==> src/rtl/mem_pkg.sv <==
// Shared definitions for the MEM-stage access unit: funct3 load/store codes,
// FSM states and timeout counter sizing.
package mem_pkg;

    localparam logic [2:0] LB  = 3'b000;
    localparam logic [2:0] LH  = 3'b001;
    localparam logic [2:0] LW  = 3'b010;
    localparam logic [2:0] LBU = 3'b100;
    localparam logic [2:0] LHU = 3'b101;
    localparam logic [2:0] SB  = 3'b000;
    localparam logic [2:0] SH  = 3'b001;
    localparam logic [2:0] SW  = 3'b010;

    localparam int unsigned TIMEOUT_DEF = 16;

    typedef enum logic {
        IDLE   = 1'b0,
        ACCESS = 1'b1
    } state_e;

    function automatic int unsigned to_cnt_w(input int unsigned timeout);
        return (timeout > 1) ? $clog2(timeout) : 1;
    endfunction

endpackage

==> src/rtl/load_extend.sv <==
// Load data alignment: picks the addressed byte/halfword lane of a read word
// and sign- or zero-extends it according to funct3.
module load_extend
    import mem_pkg::*;
#(
    parameter int unsigned WIDTH = 32
) (
    input  logic [WIDTH-1:0] rdata,
    input  logic [1:0]       addr_lo,
    input  logic [2:0]       funct3,
    output logic [WIDTH-1:0] data_c
);

    logic [7:0]  byte_sel;
    logic [15:0] half_sel;

    always_comb begin
        byte_sel = rdata[7:0];
        half_sel = rdata[15:0];
        data_c   = rdata;

        case (addr_lo)
            2'd0:    byte_sel = rdata[7:0];
            2'd1:    byte_sel = rdata[15:8];
            2'd2:    byte_sel = rdata[23:16];
            default: byte_sel = rdata[31:24];
        endcase
        half_sel = addr_lo[1] ? rdata[31:16] : rdata[15:0];

        case (funct3)
            LB:      data_c = {{(WIDTH-8){byte_sel[7]}}, byte_sel};
            LH:      data_c = {{(WIDTH-16){half_sel[15]}}, half_sel};
            LBU:     data_c = {{(WIDTH-8){1'b0}}, byte_sel};
            LHU:     data_c = {{(WIDTH-16){1'b0}}, half_sel};
            default: data_c = rdata;
        endcase
    end

endmodule

==> src/rtl/mem_access_unit.sv <==
// MEM-stage access unit: issues data-memory loads/stores over req/ack, stalls the
// upstream pipeline while an access is outstanding and registers MEM/WB results.
module mem_access_unit
    import mem_pkg::*;
#(
    parameter int unsigned WIDTH   = 32,
    parameter int unsigned TIMEOUT = TIMEOUT_DEF
) (
    input  logic             clk,
    input  logic             reset,
    input  logic             in_valid,
    input  logic             MemtoReg,
    input  logic             RegWrite,
    input  logic             MemRead,
    input  logic             MemWrite,
    input  logic [WIDTH-1:0] ALU_Result,
    input  logic [WIDTH-1:0] WrData,
    input  logic [WIDTH-1:0] instr,
    input  logic [WIDTH-1:0] PC,
    output logic             mem_req,
    output logic             mem_we,
    output logic [WIDTH-1:0] mem_addr,
    output logic [3:0]       mem_be,
    output logic [WIDTH-1:0] mem_wdata,
    input  logic             mem_ack,
    input  logic [WIDTH-1:0] mem_rdata,
    output logic             stall_o,
    output logic             wb_valid_o,
    output logic             RegWrite_o,
    output logic             MemtoReg_o,
    output logic [WIDTH-1:0] ALU_Result_o,
    output logic [WIDTH-1:0] ReadData_o,
    output logic [4:0]       rd_o,
    output logic [WIDTH-1:0] PC_o,
    output logic             misalign_o,
    output logic             bus_err_o
);

    localparam int unsigned      CNT_W    = to_cnt_w(TIMEOUT);
    localparam logic [CNT_W-1:0] CNT_LAST = CNT_W'(TIMEOUT - 1);

    state_e           state_q, state_d;
    logic [CNT_W-1:0] cnt_q, cnt_d;
    logic             mem_req_q, mem_req_d;
    logic             acc_we_q, acc_we_d;
    logic [3:0]       acc_be_q, acc_be_d;
    logic [WIDTH-1:0] acc_wdata_q, acc_wdata_d;
    logic [WIDTH-1:0] acc_alu_q, acc_alu_d;
    logic [2:0]       acc_f3_q, acc_f3_d;
    logic [4:0]       acc_rd_q, acc_rd_d;
    logic [WIDTH-1:0] acc_pc_q, acc_pc_d;
    logic             acc_regwrite_q, acc_regwrite_d;
    logic             acc_memtoreg_q, acc_memtoreg_d;
    logic             wb_valid_q, wb_valid_d;
    logic             regwrite_q, regwrite_d;
    logic             memtoreg_q, memtoreg_d;
    logic [WIDTH-1:0] alu_q, alu_d;
    logic [WIDTH-1:0] rdata_q, rdata_d;
    logic [4:0]       rd_q, rd_d;
    logic [WIDTH-1:0] pc_q, pc_d;
    logic             misalign_q, misalign_d;
    logic             bus_err_q, bus_err_d;

    logic [2:0]       f3;
    logic [1:0]       lo;
    logic             is_mem, legal, aligned, issue_ok, stall_c;
    logic [3:0]       be_c;
    logic [WIDTH-1:0] wdata_c, ext_c;
    logic             unused_instr;

    assign unused_instr = ^{instr[WIDTH-1:15], instr[6:0]};

    load_extend #(.WIDTH(WIDTH)) u_load_extend (
        .rdata   (mem_rdata),
        .addr_lo (acc_alu_q[1:0]),
        .funct3  (acc_f3_q),
        .data_c  (ext_c)
    );

    // Decode of the instruction sitting in EX/MEM: legality, alignment, lanes.
    always_comb begin
        f3       = instr[14:12];
        lo       = ALU_Result[1:0];
        is_mem   = MemRead | MemWrite;
        legal    = MemWrite ? (f3 inside {SB, SH, SW}) : (f3 inside {LB, LH, LW, LBU, LHU});
        case (f3[1:0])
            2'b00:   aligned = 1'b1;
            2'b01:   aligned = ~lo[0];
            default: aligned = (lo == 2'b00);
        endcase
        issue_ok = legal & aligned;
        be_c     = 4'b1111;
        wdata_c  = WrData;
        if (MemWrite) begin
            case (f3[1:0])
                2'b00: begin
                    be_c    = 4'b0001 << lo;
                    wdata_c = WIDTH'({4{WrData[7:0]}});
                end
                2'b01: begin
                    be_c    = lo[1] ? 4'b1100 : 4'b0011;
                    wdata_c = WIDTH'({2{WrData[15:0]}});
                end
                default: ;
            endcase
        end
    end

    // Next-state and write-back selection; write-back fields default to a bubble.
    always_comb begin
        state_d        = state_q;
        cnt_d          = cnt_q;
        mem_req_d      = 1'b0;
        acc_we_d       = acc_we_q;
        acc_be_d       = acc_be_q;
        acc_wdata_d    = acc_wdata_q;
        acc_alu_d      = acc_alu_q;
        acc_f3_d       = acc_f3_q;
        acc_rd_d       = acc_rd_q;
        acc_pc_d       = acc_pc_q;
        acc_regwrite_d = acc_regwrite_q;
        acc_memtoreg_d = acc_memtoreg_q;
        wb_valid_d     = 1'b0;
        regwrite_d     = 1'b0;
        memtoreg_d     = 1'b0;
        alu_d          = '0;
        rdata_d        = '0;
        rd_d           = '0;
        pc_d           = '0;
        misalign_d     = 1'b0;
        bus_err_d      = 1'b0;
        stall_c        = 1'b0;

        case (state_q)
            IDLE: begin
                if (in_valid && is_mem && issue_ok) begin
                    stall_c        = 1'b1;
                    state_d        = ACCESS;
                    cnt_d          = '0;
                    mem_req_d      = 1'b1;
                    acc_we_d       = MemWrite;
                    acc_be_d       = be_c;
                    acc_wdata_d    = wdata_c;
                    acc_alu_d      = ALU_Result;
                    acc_f3_d       = f3;
                    acc_rd_d       = instr[11:7];
                    acc_pc_d       = PC;
                    acc_regwrite_d = RegWrite;
                    acc_memtoreg_d = MemtoReg;
                end else if (in_valid) begin
                    wb_valid_d = 1'b1;
                    regwrite_d = RegWrite & ~is_mem;
                    misalign_d = is_mem;
                    memtoreg_d = MemtoReg;
                    alu_d      = ALU_Result;
                    rd_d       = instr[11:7];
                    pc_d       = PC;
                end
            end
            ACCESS: begin
                mem_req_d = 1'b1;
                if (mem_ack || cnt_q == CNT_LAST) begin
                    state_d    = IDLE;
                    mem_req_d  = 1'b0;
                    wb_valid_d = 1'b1;
                    memtoreg_d = acc_memtoreg_q;
                    alu_d      = acc_alu_q;
                    rd_d       = acc_rd_q;
                    pc_d       = acc_pc_q;
                    if (mem_ack) begin
                        regwrite_d = acc_regwrite_q & ~acc_we_q;
                        rdata_d    = acc_we_q ? '0 : ext_c;
                    end else begin
                        bus_err_d = 1'b1;
                    end
                end else begin
                    stall_c = 1'b1;
                    cnt_d   = cnt_q + CNT_W'(1);
                end
            end
            default: state_d = IDLE;
        endcase
    end

    always_ff @(posedge clk or negedge reset) begin
        if (!reset) begin
            state_q        <= IDLE;
            cnt_q          <= '0;
            mem_req_q      <= 1'b0;
            acc_we_q       <= 1'b0;
            acc_be_q       <= '0;
            acc_wdata_q    <= '0;
            acc_alu_q      <= '0;
            acc_f3_q       <= '0;
            acc_rd_q       <= '0;
            acc_pc_q       <= '0;
            acc_regwrite_q <= 1'b0;
            acc_memtoreg_q <= 1'b0;
            wb_valid_q     <= 1'b0;
            regwrite_q     <= 1'b0;
            memtoreg_q     <= 1'b0;
            alu_q          <= '0;
            rdata_q        <= '0;
            rd_q           <= '0;
            pc_q           <= '0;
            misalign_q     <= 1'b0;
            bus_err_q      <= 1'b0;
        end else begin
            state_q        <= state_d;
            cnt_q          <= cnt_d;
            mem_req_q      <= mem_req_d;
            acc_we_q       <= acc_we_d;
            acc_be_q       <= acc_be_d;
            acc_wdata_q    <= acc_wdata_d;
            acc_alu_q      <= acc_alu_d;
            acc_f3_q       <= acc_f3_d;
            acc_rd_q       <= acc_rd_d;
            acc_pc_q       <= acc_pc_d;
            acc_regwrite_q <= acc_regwrite_d;
            acc_memtoreg_q <= acc_memtoreg_d;
            wb_valid_q     <= wb_valid_d;
            regwrite_q     <= regwrite_d;
            memtoreg_q     <= memtoreg_d;
            alu_q          <= alu_d;
            rdata_q        <= rdata_d;
            rd_q           <= rd_d;
            pc_q           <= pc_d;
            misalign_q     <= misalign_d;
            bus_err_q      <= bus_err_d;
        end
    end

    // Stall is the only combinational output; held low while reset is asserted.
    assign stall_o      = reset & stall_c;
    assign mem_req      = mem_req_q;
    assign mem_we       = acc_we_q;
    assign mem_addr     = {acc_alu_q[WIDTH-1:2], 2'b00};
    assign mem_be       = acc_be_q;
    assign mem_wdata    = acc_wdata_q;
    assign wb_valid_o   = wb_valid_q;
    assign RegWrite_o   = regwrite_q;
    assign MemtoReg_o   = memtoreg_q;
    assign ALU_Result_o = alu_q;
    assign ReadData_o   = rdata_q;
    assign rd_o         = rd_q;
    assign PC_o         = pc_q;
    assign misalign_o   = misalign_q;
    assign bus_err_o    = bus_err_q;

endmodule

==> config.mk <==
export PLATFORM = asap7
export DESIGN_NAME = mem_access_unit
export DESIGN_NICKNAME = d
export VERILOG_FILES = /design/src/rtl/mem_pkg.sv /design/src/rtl/load_extend.sv /design/src/rtl/mem_access_unit.sv
export SDC_FILE = /design/constraint.sdc
export NUM_CORES = 1
export LEC_CHECK = 0
export BUFFER_PORTS_ARGS = -buffer_cell BUFx2_ASAP7_75t_R
export CAP_MARGIN = 20
export CORE_AREA = 1.2 1.2 18.5 18.7
export CORNER = BC
export DETAILED_ROUTE_END_ITERATION = 10
export DIE_AREA = 0 0 19.7 19.9
export PLACE_DENSITY = 0.85
export SLEW_MARGIN = 40
export SYNTH_ARGS = -nofsm -noshare
export SYNTH_HDL_FRONTEND = slang
export SYNTH_HIERARCHICAL = 1
export SYNTH_MINIMUM_KEEP_SIZE = 0
export SYNTH_SLANG_ARGS = --single-unit
==> constraint.sdc <==
# times in ps, capacitances in fF
create_clock -name clk -period 240 [get_ports clk]
set_input_delay 48 -clock clk [delete_from_list [all_inputs] [get_ports clk]]
set_output_delay 48 -clock clk [all_outputs]
set_load 2 [all_outputs]
# ---- After elaboration in Yosys (flattened, before gate mapping)
# Index checks and enable logic that the tools add are counted.
# W data, S select, Z words.
dict set report word_totals {
  ff_bits 222
  input_bits 168
  out_inout_bits 177
}
dict set report classes {
  n_addsub 1
  eq_ne 13
  shift 1
  mux 51
  bitwise 9
  n_reduce_logical 12
}
# operator n
set op_table {}
lappend op_table {{$mux W32} 11}
lappend op_table {{$pmux W32 S2} 3}
lappend op_table {{$pmux W32 S4} 1}
lappend op_table {{$pmux W8 S3} 1}
lappend op_table {{$mux W1} 19}
lappend op_table {{$mux W16} 1}
lappend op_table {{$mux W4} 4}
lappend op_table {{$pmux W4 S2} 2}
lappend op_table {{$mux W5} 3}
lappend op_table {{$eq A3 B3 Y1 const B} 4}
lappend op_table {{$pmux W1 S2} 5}
lappend op_table {{$pmux W5 S2} 1}
lappend op_table {{$eq A3 B1 Y1 const B} 2}
lappend op_table {{$logic_not A2 Y1} 3}
lappend op_table {{$logic_not A3 Y1} 2}
lappend op_table {{$reduce_bool A5 Y1} 1}
lappend op_table {{$add A4 B1 Y4 const B} 1}
lappend op_table {{$and A1 B1 Y1} 4}
lappend op_table {{$eq A2 B1 Y1 const B} 2}
lappend op_table {{$eq A4 B4 Y1 const B} 1}
lappend op_table {{$ne A2 B2 Y1 const B} 2}
lappend op_table {{$not A1 Y1} 4}
lappend op_table {{$reduce_and A2 Y1} 2}
lappend op_table {{$shl A1 B2 Y4 const A} 1}
lappend op_table {{6 further kinds} 7}

# ---- Logic depth before layout (Yosys ltp)
# Gate-level depths: netlist (run 1).
dict set report logic_depth {
  depth_word 8
  depth_mapped 8
}

# ---- Hierarchy
# The synthesis (run 1) kept the hierarchy.
# mod instances cells_each area_each_um2 seq_area_each_um2
set modules_own_cells {}
lappend modules_own_cells {mem_access_unit 1 984 142.899 84.156}
lappend modules_own_cells {load_extend 1 132 13.297 0.000}

# ---- Least setup slack after synthesis (run 1)
# Ideal clock, no wire load.
dict set report synth_timing {
  kind {input to output}
  start {input port MemWrite}
  end {output port stall_o}
  arrival_time_ps 179.6
  setup_slack_ps 12.4
  cell_stages 6
  path_buffers 2
  path_cell_list {BUFx3 -> OA211x2 -> OA211x2 -> BUFx2 -> AO21x1 -> AND2x2}
}
dict set report synth_via {
  elab_chain_cells 6
  elab_cells_between_ends 8
  cone_classes {mux: 3; bitwise: 3; reduce/logical: 2}
}
# item line_no
set synth_lines {}
lappend synth_lines {{from (decl)} mem_access_unit.sv:15} ;# input logic MemWrite,
lappend synth_lines {{$mux W1 or $or A1 B1 Y1 (tied branches)} {mem_access_unit.sv:85, mem_access_unit.sv:84}}
lappend synth_lines {{$and A1 B1 Y1 or $logic_and A1 B1 Y1 (tied branches)} {mem_access_unit.sv:91, mem_access_unit.sv:136}}
lappend synth_lines {{$logic_and A1 B1 Y1 (*)} mem_access_unit.sv:136} ;# if (in_valid && is_mem && issue_ok) begin
lappend synth_lines {{$mux W1 (*)} n/a}
lappend synth_lines {{$pmux W1 S2 (*)} n/a}
lappend synth_lines {{named net mem_req_d} mem_access_unit.sv:44} ;# logic mem_req_q, mem_req_d;
lappend synth_lines {{$and A1 B1 Y1 (*)} mem_access_unit.sv:234} ;# assign stall_o = reset & stall_c;
lappend synth_lines {{to (decl)} mem_access_unit.sv:27} ;# output logic stall_o,
# Mark *: on every way through the listed nets, which the timed path passes. The rest lies on a longest branch.

==> impl_metrics.tcl, run 1 <==
set metrics [dict create \
    status "complete, but fails checks" \
    violations "setup timing" \
    setup_slack_ps -29.81 \
    max_stage_delay_ps 44 \
    clk_latency_ps 74 \
    post-route-period-util_pct 112.4 \
    p_leak_nw 97.89 \
    rsz0062_at_grt "true" \
    grt_pass1_wl_um 6102 \
    cp_cell_sequence "OA211x2 -> OA211x2 -> AO21x1 -> AND2x2 -> BUFx6f" \
    setup_violations 1 \
    drt_iter0_markers 365 \
    crit_type "flop to output port" \
    core_um2 297.7 \
    drive_gt1_share_pct 42.89 \
    m3_length_um 2020 \
    final_cell_mix "BUFx2 (484), INVx1 (255), DFFASRHQNx1 (222), TIEHIx1 (222), AND2x2 (150)" \
    pwr-share-clk_pct 28.3 \
    max_slew.worst_pin.slew_ps 188.9 \
    viasPerCell 6.724 \
    power_density_nw_per_um2 19740 \
    r2r_start "mem_req$_DFF_PN0_" \
    maxCapViolCount 0 \
    clockBufferDepth 3 \
    required_ps 192 \
    worstHoldStart "WrData[15]" \
    worstPathMaxFanout 2 \
    netSwitchingFraction_pct 32.16 \
    crit_family "compound AO/OA/AOI/OAI gates" \
    cts_sinks 222 \
    synth_compound_area_share_pct 20.07 \
    cp_slowest_cell "DFFASRHQNx1" \
    finalHoldViolCount 0 \
    cts_tree "built" \
    slew_violations 0 \
    startpoint "mem_req$_DFF_PN0_" \
    yosys.area.top_type_share_pct 53.88 \
    finalSetupTns_ps -29.81 \
    port_buffers 318 \
    critPathBufInv 1 \
    synth_comb_area_leader "compound AO/OA/AOI/OAI gates" \
    io_pins 345 \
    synth_area_leader_cell "DFFASRHQNx1" \
    ys_ff_latch 222 \
    dp_hpwl_um 2757 \
    synth.area.top_cells "DFFASRHQNx1 (54%), AND2x2 (8.4%), INVx1 (7.1%)" \
    ys_types 29 \
    period_needed_ps 269.8 \
    grt_use_total_pct 12.01 \
    cts_htree_levels 1 \
    crit_path_start_kind "flop" \
    dpl.cell_count 1709 \
    p_int_mw 2.761 \
    hold_class "input port to flop" \
    cpMostUsedCell "OA211x2" \
    synth_fa_ha_area_share_pct 0 \
    final_common_cell "BUFx2" \
    die_area_um2 392.0 \
    routabilityCongestion 0.5549 \
    die_h_um 19.90 \
    grt_pass1_vias 11800 \
    yosysSeqAreaShare_pct 53.88 \
    layout-area-overhead-vs-synth_pct 32.02 \
    grt-ovfl-total 0 \
    end_kind "output port" \
    syn_area_um2 156.2 \
    syn_avg_cell_area_um2 0.1400 \
    first_pass_iters 4 \
    utilization_pct 69.27 \
    finalPower_mw 4.070 \
    wl_per_cell_um 2.146 \
    synth_simple_gate_area_share_pct 13.26 \
    finalWirelength_um 4108 \
    finalClockSkew_ps 6.227 \
    syn-instance-count 1116 \
    stdcell_count 1914 \
    pre_cts_ws_ps 10.76 \
    p_seq_share_pct 37.9 \
    relSlewSlack_pct 40.98 \
    root_buffer "BUFx4" \
    antenna_cells 0 \
    die_w_um 19.70 \
    combPwrFrac_pct 33.8 \
    clkTransAtPathRegs_ps 12 \
    synth_xor_area_share_pct 0 \
    route.detailed.drc 0 \
    dr_total_vias 12870 \
    start_util_pct 52.47 \
    ir_drop_v 0.004844 \
    grt_max_degree 120 \
    rows 64 \
    postRouteAntennaNets 0 \
    drt-m2-wl_um 1239 \
    cts_buffers 26 \
    m4WireLength_um 617 \
    cp_data_arrival_time_ps 222 \
    final_nets 1939 \
    synth_warnings 33 \
    p_sw_mw 1.309 \
    fmax_mhz 3706 \
]
## sequential cells by signal (all words and copies together) (netlist names), 3 cells and up
name          cells
acc_alu_q        32
acc_pc_q         32
rd_o              5
acc_rd_q          5
ALU_Result_o     32
cnt_q             4
ReadData_o       32
mem_be            4
mem_wdata        32
acc_f3_q          3
PC_o             32
## kinds of logic after synthesis
group,Yosys count
DFF,222
buffers and inverters,364
AOI/OAI and AO/OA,294
and+or+nand+nor,234
other,2
## power by group through the flow
stage	sequential (mW)	clock [mW]	combinational, mW
2_1_floorplan	1.55	0	0.986
3_3_place_gp	1.56	0	1.27
3_5_place_dp	1.57	0	1.28
4_1_cts	1.54	1.15	1.35
5_1_grt	1.55	1.20	1.44
6_report	1.54	1.15	1.38
## synth_stat cells
master / count
OA31x2: 1
OR4x1: 10
INVx2: 1
OA211x2: 33
AND2x2: 150
AO22x1: 12
AND3x1: 7
AOI21x1: 22
OAI21x1: 3
NAND2x1: 6
AO22x2: 1
BUFx2: 85
AO221x1: 13
TIELOx1: 1
BUFx6f: 7
AO32x1: 73
BUFx3: 14
OA21x2: 18
AO21x1: 117
OR5x1: 1
NOR3x1: 1
BUFx4f: 2
TIEHIx1: 1
OR3x1: 39
AO221x2: 1
NOR2x1: 16
INVx1: 255
DFFASRHQNx1: 222
OR2x2: 4
## final timing paths
| path | endpoint | slack [ps] | depth (start not counted) |
|---|---|---|---|
| worst min register to register | mem_be[1]$_DFFE_PN0P_ | 40 | 1 |
| min in group asynchronous | PC_o[16]$_DFF_PN0_ | 6 | 3 |
| max in group asynchronous | mem_wdata[8]$_DFFE_PN0P_ | 162 | 3 |
| worst max register to register | mem_wdata[21]$_DFFE_PN0P_ | 9 | 6 |
| worst max-delay path | stall_o | -30 | 5 |
| worst min-delay path | mem_wdata[15]$_DFFE_PN0P_ | 4 | 4 |
## stage by stage
step,hold slack (ps),cell area (µm²)
detailed placement,39.44,187.8
floorplan,31.10,165.9
global placement,39.28,187.8
CTS,0.06299,203.8
finish,3.996,206.2
global route,0.3108,206.2
## worst reg2reg max path: cells and delay by family (launching register included)
family / cells / stage delay (ps)
AO/OA/AOI/OAI: 4 / 133
flip-flops: 1 / 44
buffers and inverters: 2 / 40
## per-layer routing
metal / track usage, % / vias to the layer above / share of wire [%]
M1: - / 4666 / -
M2: 25.51 / 6748 / 30
M3: 25.00 / 1210 / 49
M4: 4.840 / 246 / 15
M5: 3.459 / 0 / 5.6
M6: 0 / 0 / 0
M7: 0 / - / 0
## layout make-up
class                      count  area, µm²
fill                        1358      91.46
sequential                   222      84.16
multi-input combinational    528      52.08
timing repair buffer         513      38.83
inverter                     256      11.21
tie                          224      9.798
clock buffer                  43      6.401
tap                          128      3.732
## what timing repair did
item	CTS	global route
setup buffers	5	1
setup endpoints to repair	1	4
hold buffers	124	32
pin swaps	2	0
gates cloned	0	0
resized for setup	2	0
hold endpoints to repair	157	32
(Power assumes the default switching activity.)
==> run 2: changes to the inputs <==
==> constraint.sdc (replaced) <==
# times in ps, capacitances in fF
create_clock -name clk -period 240 [get_ports clk]
set_input_delay 36 -clock clk [delete_from_list [all_inputs] [get_ports clk]]
set_output_delay 36 -clock clk [all_outputs]
set_load 2 [all_outputs]
==> impl_metrics.tcl, run 2 (synthesized netlist as in run 1, its figures left out) <==
set metrics [dict create \
    status "complete, but fails checks" \
    violations "setup timing" \
    grt-ovfl-total 0 \
    finalClockSkew_ps 7.432 \
    core_um2 297.7 \
    clk_latency_ps 75 \
    required_ps 204 \
    cpMostUsedCell "OA211x2" \
    slew_violations 0 \
    dr_total_vias 13770 \
    routabilityCongestion 0.5536 \
    power_density_nw_per_um2 19530 \
    p_leak_nw 103.9 \
    io_pins 345 \
    final_nets 2058 \
    grt_use_total_pct 13.20 \
    max_stage_delay_ps 43 \
    top_layer_used "M5" \
    rsz0062_at_grt "true" \
    crit_end "stall_o" \
    dp_hpwl_um 2752 \
    final_common_cell "BUFx2" \
    clkTransAtPathRegs_ps 13 \
    maxCapViolCount 0 \
    ir_drop_v 0.005237 \
    fillCellCount 1270 \
    fmax_mhz 3853 \
    port_buffers 318 \
    max_slew.worst_pin.slew_ps 146.8 \
    drt-m2-wl_um 1313 \
    hold_class "input port to flop" \
    layout-area-overhead-vs-synth_pct 38.10 \
    antenna_cells 0 \
    drive_gt1_share_pct 46.62 \
    grt_max_degree 96 \
    wl_per_cell_um 2.180 \
    cts_sinks 222 \
    cts_buffers 25 \
    grt_pass1_vias 12740 \
    end_kind "output port" \
    postRouteAntennaNets 0 \
    m4WireLength_um 655 \
    cp_cell_sequence "OA211x2 -> OA211x2 -> AO21x2 -> AND2x4 -> BUFx6f" \
    finalPower_mw 4.212 \
    die_w_um 19.70 \
    cts_tree "built" \
    crit_type "flop to output port" \
    finalHoldViolCount 0 \
    worstPathMaxFanout 2 \
    relSlewSlack_pct 54.13 \
    drt_iter0_markers 458 \
    rows 64 \
    pre_cts_ws_ps 17.20 \
    root_buffer "BUFx4" \
    clockBufferDepth 3 \
    route.detailed.drc 0 \
    cts_htree_levels 1 \
    reg2reg_depth 6 \
    finalWirelength_um 4441 \
    viasPerCell 6.757 \
    reg2reg_to "mem_wdata[15]$_DFFE_PN0P_" \
    first_pass_iters 4 \
    setup_slack_ps -19.57 \
    startpoint "mem_req$_DFF_PN0_" \
    crit_path_start_kind "flop" \
    period_needed_ps 259.6 \
    r2r_start "mem_req$_DFF_PN0_" \
    post-route-period-util_pct 108.2 \
    start_util_pct 52.47 \
    die_h_um 19.90 \
    setup_violations 1 \
    final_cell_mix "BUFx2 (604), INVx1 (255), DFFASRHQNx1 (222), TIEHIx1 (222), AND2x2 (149)" \
    cp_slowest_cell "DFFASRHQNx1" \
    die_area_um2 392.0 \
    cp_data_arrival_time_ps 224 \
    grt_pass1_wl_um 6707 \
    m3_length_um 2255 \
    r2r_setup_slack_ps 7 \
]
==> run 2: cell types whose count changed in the layout (fill, tap and decap cells not counted), sizes merged <==
cell	delta
INV	+2
BUF	+120
CKINVDC	+1
==> run 2: what timing repair did <==
item,4_1_cts,5_1_grt
setup buffers,2,5
pin swaps,2,1
setup endpoints to repair,1,1
endpoints found under the hold margin,246,9
hold buffers,273,6
gates resized for setup,4,0
==> run 2: area by class of cell <==
type                            count  area [µm²]  share of cell area [%]
Clock buffer                       43       6.561                   3.042
Clock inverter                      3      0.5103                  0.2366
Inverter                          256       11.21                   5.198
Multi-Input combinational cell    528       52.15                   24.18
Sequential cell                   222       84.16                   39.01
Tap cell                          128       3.732                   1.730
Tie cell                          224       9.798                   4.542
Timing Repair Buffer              633       47.59                   22.06
==> run 2: layer usage <==
| layer | global-route usage [%] | vias up |
|---|---|---|
| M7 | 0 | - |
| M6 | 0 | 0 |
| M5 | 3.407 | 0 |
| M4 | 4.453 | 237 |
| M3 | 28.67 | 1411 |
| M2 | 27.78 | 7209 |
| M1 | - | 4908 |
==> run 2: worst min path at each step <==
stage,start,to,slack [ps],depth (start not counted)
floorplan,reset,ALU_Result_o[0]$_DFF_PN0_,19,0
global placement,mem_wdata[18]$_DFFE_PN0P_,mem_wdata[18]$_DFFE_PN0P_,39,1
detailed placement,mem_be[3]$_DFFE_PN0P_,mem_be[3]$_DFFE_PN0P_,39,1
CTS,PC[10],PC_o[10]$_DFF_PN0_,0.009,4
global route,instr[10],rd_o[3]$_DFF_PN0_,0.002,4
finish,instr[10],rd_o[3]$_DFF_PN0_,3,4
==> run 2: worst max-delay path, delay by kind of cell, from the launching register on <==
kind            cells  cell delay, ps
flops               1              43
simple gates        1              14
compound gates      3              80
buf+inv             1              12
==> run 2: report_power, final <==
group	leakage, nW	switching, mW	total, mW	internal (mW)
Sequential	24.6	0.117	1.55	1.43
Combinational	73.5	0.736	1.45	0.717
Clock	5.81	0.518	1.21	0.697
Total	104	1.37	4.21	2.84
==> run 2: through the flow <==
| stage | utilization [%] | hold WS, ps | TNS (ps) | cell area, µm² | cells |
|---|---|---|---|---|---|
| 6_report | 72.47 | 2.533 | -19.57 | 215.7 | 2037 |
| 5_1_grt | 72.47 | 0.002345 | -24.84 | 215.7 | 2037 |
| 2_1_floorplan | - | 19.10 | 0 | 165.9 | 1338 |
| 4_1_cts | 72.07 | 0.008847 | -25.58 | 214.5 | 2025 |
| 3_3_place_gp | 62.90 | 39.30 | 0 | 187.2 | 1704 |
| 3_5_place_dp | 62.90 | 39.30 | 0 | 187.2 | 1704 |
==> run 3: changes to the inputs <==
Settings changed: CORE_AREA 1.2 1.2 18.5 18.7 to 1.2 1.2 18.4 18.6, CTS_CLUSTER_SIZE from default to 16, DIE_AREA 0 0 19.7 19.9 to 0 0 19.6 19.8, SYNTH_HIERARCHICAL 1 to default, SYNTH_MINIMUM_KEEP_SIZE 0 to default.
Clock period 240 ps to 310 ps, I/O delays scaled along.
==> impl_metrics.tcl, run 3 <==
set metrics [dict create \
    status "complete, no violations" \
    synth_area_leader_cell "DFFASRHQNx1" \
    multiInputGateArea_um2 50.62 \
    cp_cell_sequence "OR4x1 -> AND3x1 -> AO21x1 -> AND2x2 -> BUFx2" \
    clkTransAtPathRegs_ps 13 \
    rsz0062_at_grt "false" \
    startpoint "cnt_q[0]$_DFFE_PN0P_" \
    dp_hpwl_um 2617 \
    fillCellCount 1302 \
    finalWirelength_um 4154 \
    pwr-share-clk_pct 30.1 \
    dr_total_vias 12950 \
    fmax_mhz 3353 \
    placed_area_um2 183.3 \
    wl_per_cell_um 2.190 \
    drt_iter0_markers 382 \
    die_h_um 19.80 \
    clockBufferDepth 3 \
    finalClockSkew_ps 5.650 \
    synth_warnings 1 \
    final_cell_mix "BUFx2 (524), INVx1 (233), DFFASRHQNx1 (222), TIEHIx1 (222), AO21x1 (96)" \
    p_sw_mw 1.006 \
    yosysSeqAreaShare_pct 54.79 \
    synth.area.top_cells "DFFASRHQNx1 (55%), INVx1 (6.6%), AO32x1 (5.9%)" \
    r2r_start "acc_alu_q[1]$_DFFE_PN0P_" \
    pre_cts_ws_ps 56.00 \
    post-route-period-util_pct 96.21 \
    crit_path_start_kind "flop" \
    synth_ff_type "DFFASRHQNx1" \
    ir_drop_v 0.007560 \
    setup_violations 0 \
    routabilityCongestion 0.5553 \
    postRouteAntennaNets 0 \
    ys_types 27 \
    hold_class "input port to flop" \
    finalPower_mw 3.162 \
    crit_family "simple AND/OR/NAND/NOR gates" \
    finalSetupTns_ps 0 \
    worstPathMaxFanout 5 \
    yosys.area.top_type_share_pct 54.79 \
    drt-m2-wl_um 1222 \
    ys_ff_latch 222 \
    postCtsSetupBuffers 0 \
    first_pass_iters 4 \
    grt_pass1_wl_um 6207 \
    cp_slowest_cell "DFFASRHQNx1" \
    yosys-top-cells-count "INVx1 (233), DFFASRHQNx1 (222), AO21x1 (96)" \
    antenna_cells 0 \
    die_w_um 19.60 \
    p_leak_nw 94.60 \
    clk_latency_ps 74 \
    cts_sinks 222 \
    final_common_cell "BUFx2" \
    top_layer_used "M5" \
    utilization_pct 70.64 \
    max_slew.worst_pin.slew_ps 220.6 \
    route.detailed.drc 0 \
    cts_htree_levels 1 \
    grt-ovfl-total 0 \
    port_buffers 318 \
    regArea_um2 84.16 \
    rows 63 \
    finalHoldViolCount 0 \
    required_ps 264 \
    io_pins 345 \
    relSlewSlack_pct 31.06 \
    root_buffer "BUFx4" \
    fin_area_um2 205.7 \
    cts_buffers 26 \
    synth_most_common_cell "INVx1" \
    grt_max_degree 185 \
    worstHoldStart "WrData[14]" \
    p_seq_share_pct 37.0 \
    cts_tree "built" \
    max_stage_delay_ps 55 \
    maxCapViolCount 0 \
    syn_area_um2 153.6 \
    ctsResizeCount 0 \
    core_um2 291.2 \
    syn_avg_cell_area_um2 0.1418 \
    setup_slack_ps 11.75 \
    layout-area-overhead-vs-synth_pct 33.92 \
    netSwitchingFraction_pct 31.80 \
    p_int_mw 2.156 \
    drive_gt1_share_pct 43.08 \
    start_util_pct 52.75 \
    die_area_um2 388.1 \
    async_flop_share_pct 100.0 \
    m3_length_um 2074 \
    m4WireLength_um 652 \
    slew_violations 0 \
    final_nets 1921 \
    critPathBufInv 1 \
    end_kind "output port" \
    viasPerCell 6.824 \
    grt_pass1_vias 11900 \
    cp_data_arrival_time_ps 252 \
    period_needed_ps 298.2 \
    crit_type "flop to output port" \
    power_density_nw_per_um2 15370 \
    grt_use_total_pct 12.28 \
    combPwrFrac_pct 32.9 \
    syn-instance-count 1083 \
]
[run 3: changes by cell type after synthesis, sizes merged, moves of 23 or more]
| cell | previous run | this run |
|---|---|---|
| AND3 | 7 | 93 |
| OA211 | 33 | 6 |
| INV | 256 | 233 |
| OA21 | 18 | 80 |
| OR3 | 39 | 3 |
| AO21 | 117 | 146 |
| AND2 | 150 | 42 |
[run 3: path summary, 6_finish.rpt]
path,depth (start not counted),slack (ps),endpoint
min in group asynchronous,3,4,ReadData_o[24]$_DFF_PN0_
min reg2reg,1,41,mem_be[2]$_DFFE_PN0P_
min,3,3,mem_wdata[14]$_DFFE_PN0P_
max reg2reg,5,74,ReadData_o[20]$_DFF_PN0_
max in group asynchronous,3,226,acc_pc_q[27]$_DFFE_PN0P_
max,5,12,stall_o
[run 3: logic make-up (layout without fill, tap and decap cells)]
| logic type | count (synthesis) | after routing | synth area share [%] |
|---|---|---|---|
| buffers and inverters | 347 | 813 | 12.27 |
| DFF | 222 | 222 | 54.79 |
| and+or+nand+nor | 180 | 180 | 10.43 |
| other | 2 | 224 | 0.05696 |
| AOI/OAI and AO/OA | 332 | 332 | 22.45 |
[run 3: layout make-up]
| type | instances | area share [%] |
|---|---|---|
| clock buffer | 46 | 3.417 |
| inverter | 233 | 4.955 |
| multi-input combinational | 512 | 24.61 |
| sequential | 222 | 40.92 |
| tap | 126 | 1.786 |
| tie | 224 | 4.764 |
| timing repair buffer | 534 | 19.55 |
[run 3: timing repair]
| action | CTS | global route |
|---|---|---|
| hold buffers | 177 | 21 |
| hold endpoints to repair | 191 | 23 |
| setup endpoints to repair | 0 | 0 |
[run 3: tightest hold or removal path, stage by stage]
cell and delay, ps:
BUFx2 11, OA21x2 15, OA21x2 15
[run 3: layer usage]
metal	GRT usage, %	up-vias
M2	26.70	6782
M7	0	-
M6	0	0
M5	3.417	0
M3	25.86	1293
M4	4.283	205
M1	-	4666
[run 3: stage by stage]
step                      std cells  hold slack (ps)
after floorplan                1305            29.60
after global placement         1650            39.39
after detailed placement       1650            39.84
after CTS                      1873          0.01494
after global routing           1897          0.06407
final                          1897            3.168
[run 3: power groups by stage]
stage | Combinational, mW | Clock (mW) | Sequential, mW
after floorplan | 0.727 | 0 | 1.18
final | 1.04 | 0.951 | 1.17
after CTS | 1.02 | 0.949 | 1.17
after global placement | 0.951 | 0 | 1.19
after global routing | 1.08 | 0.985 | 1.18
after detailed placement | 0.963 | 0 | 1.19
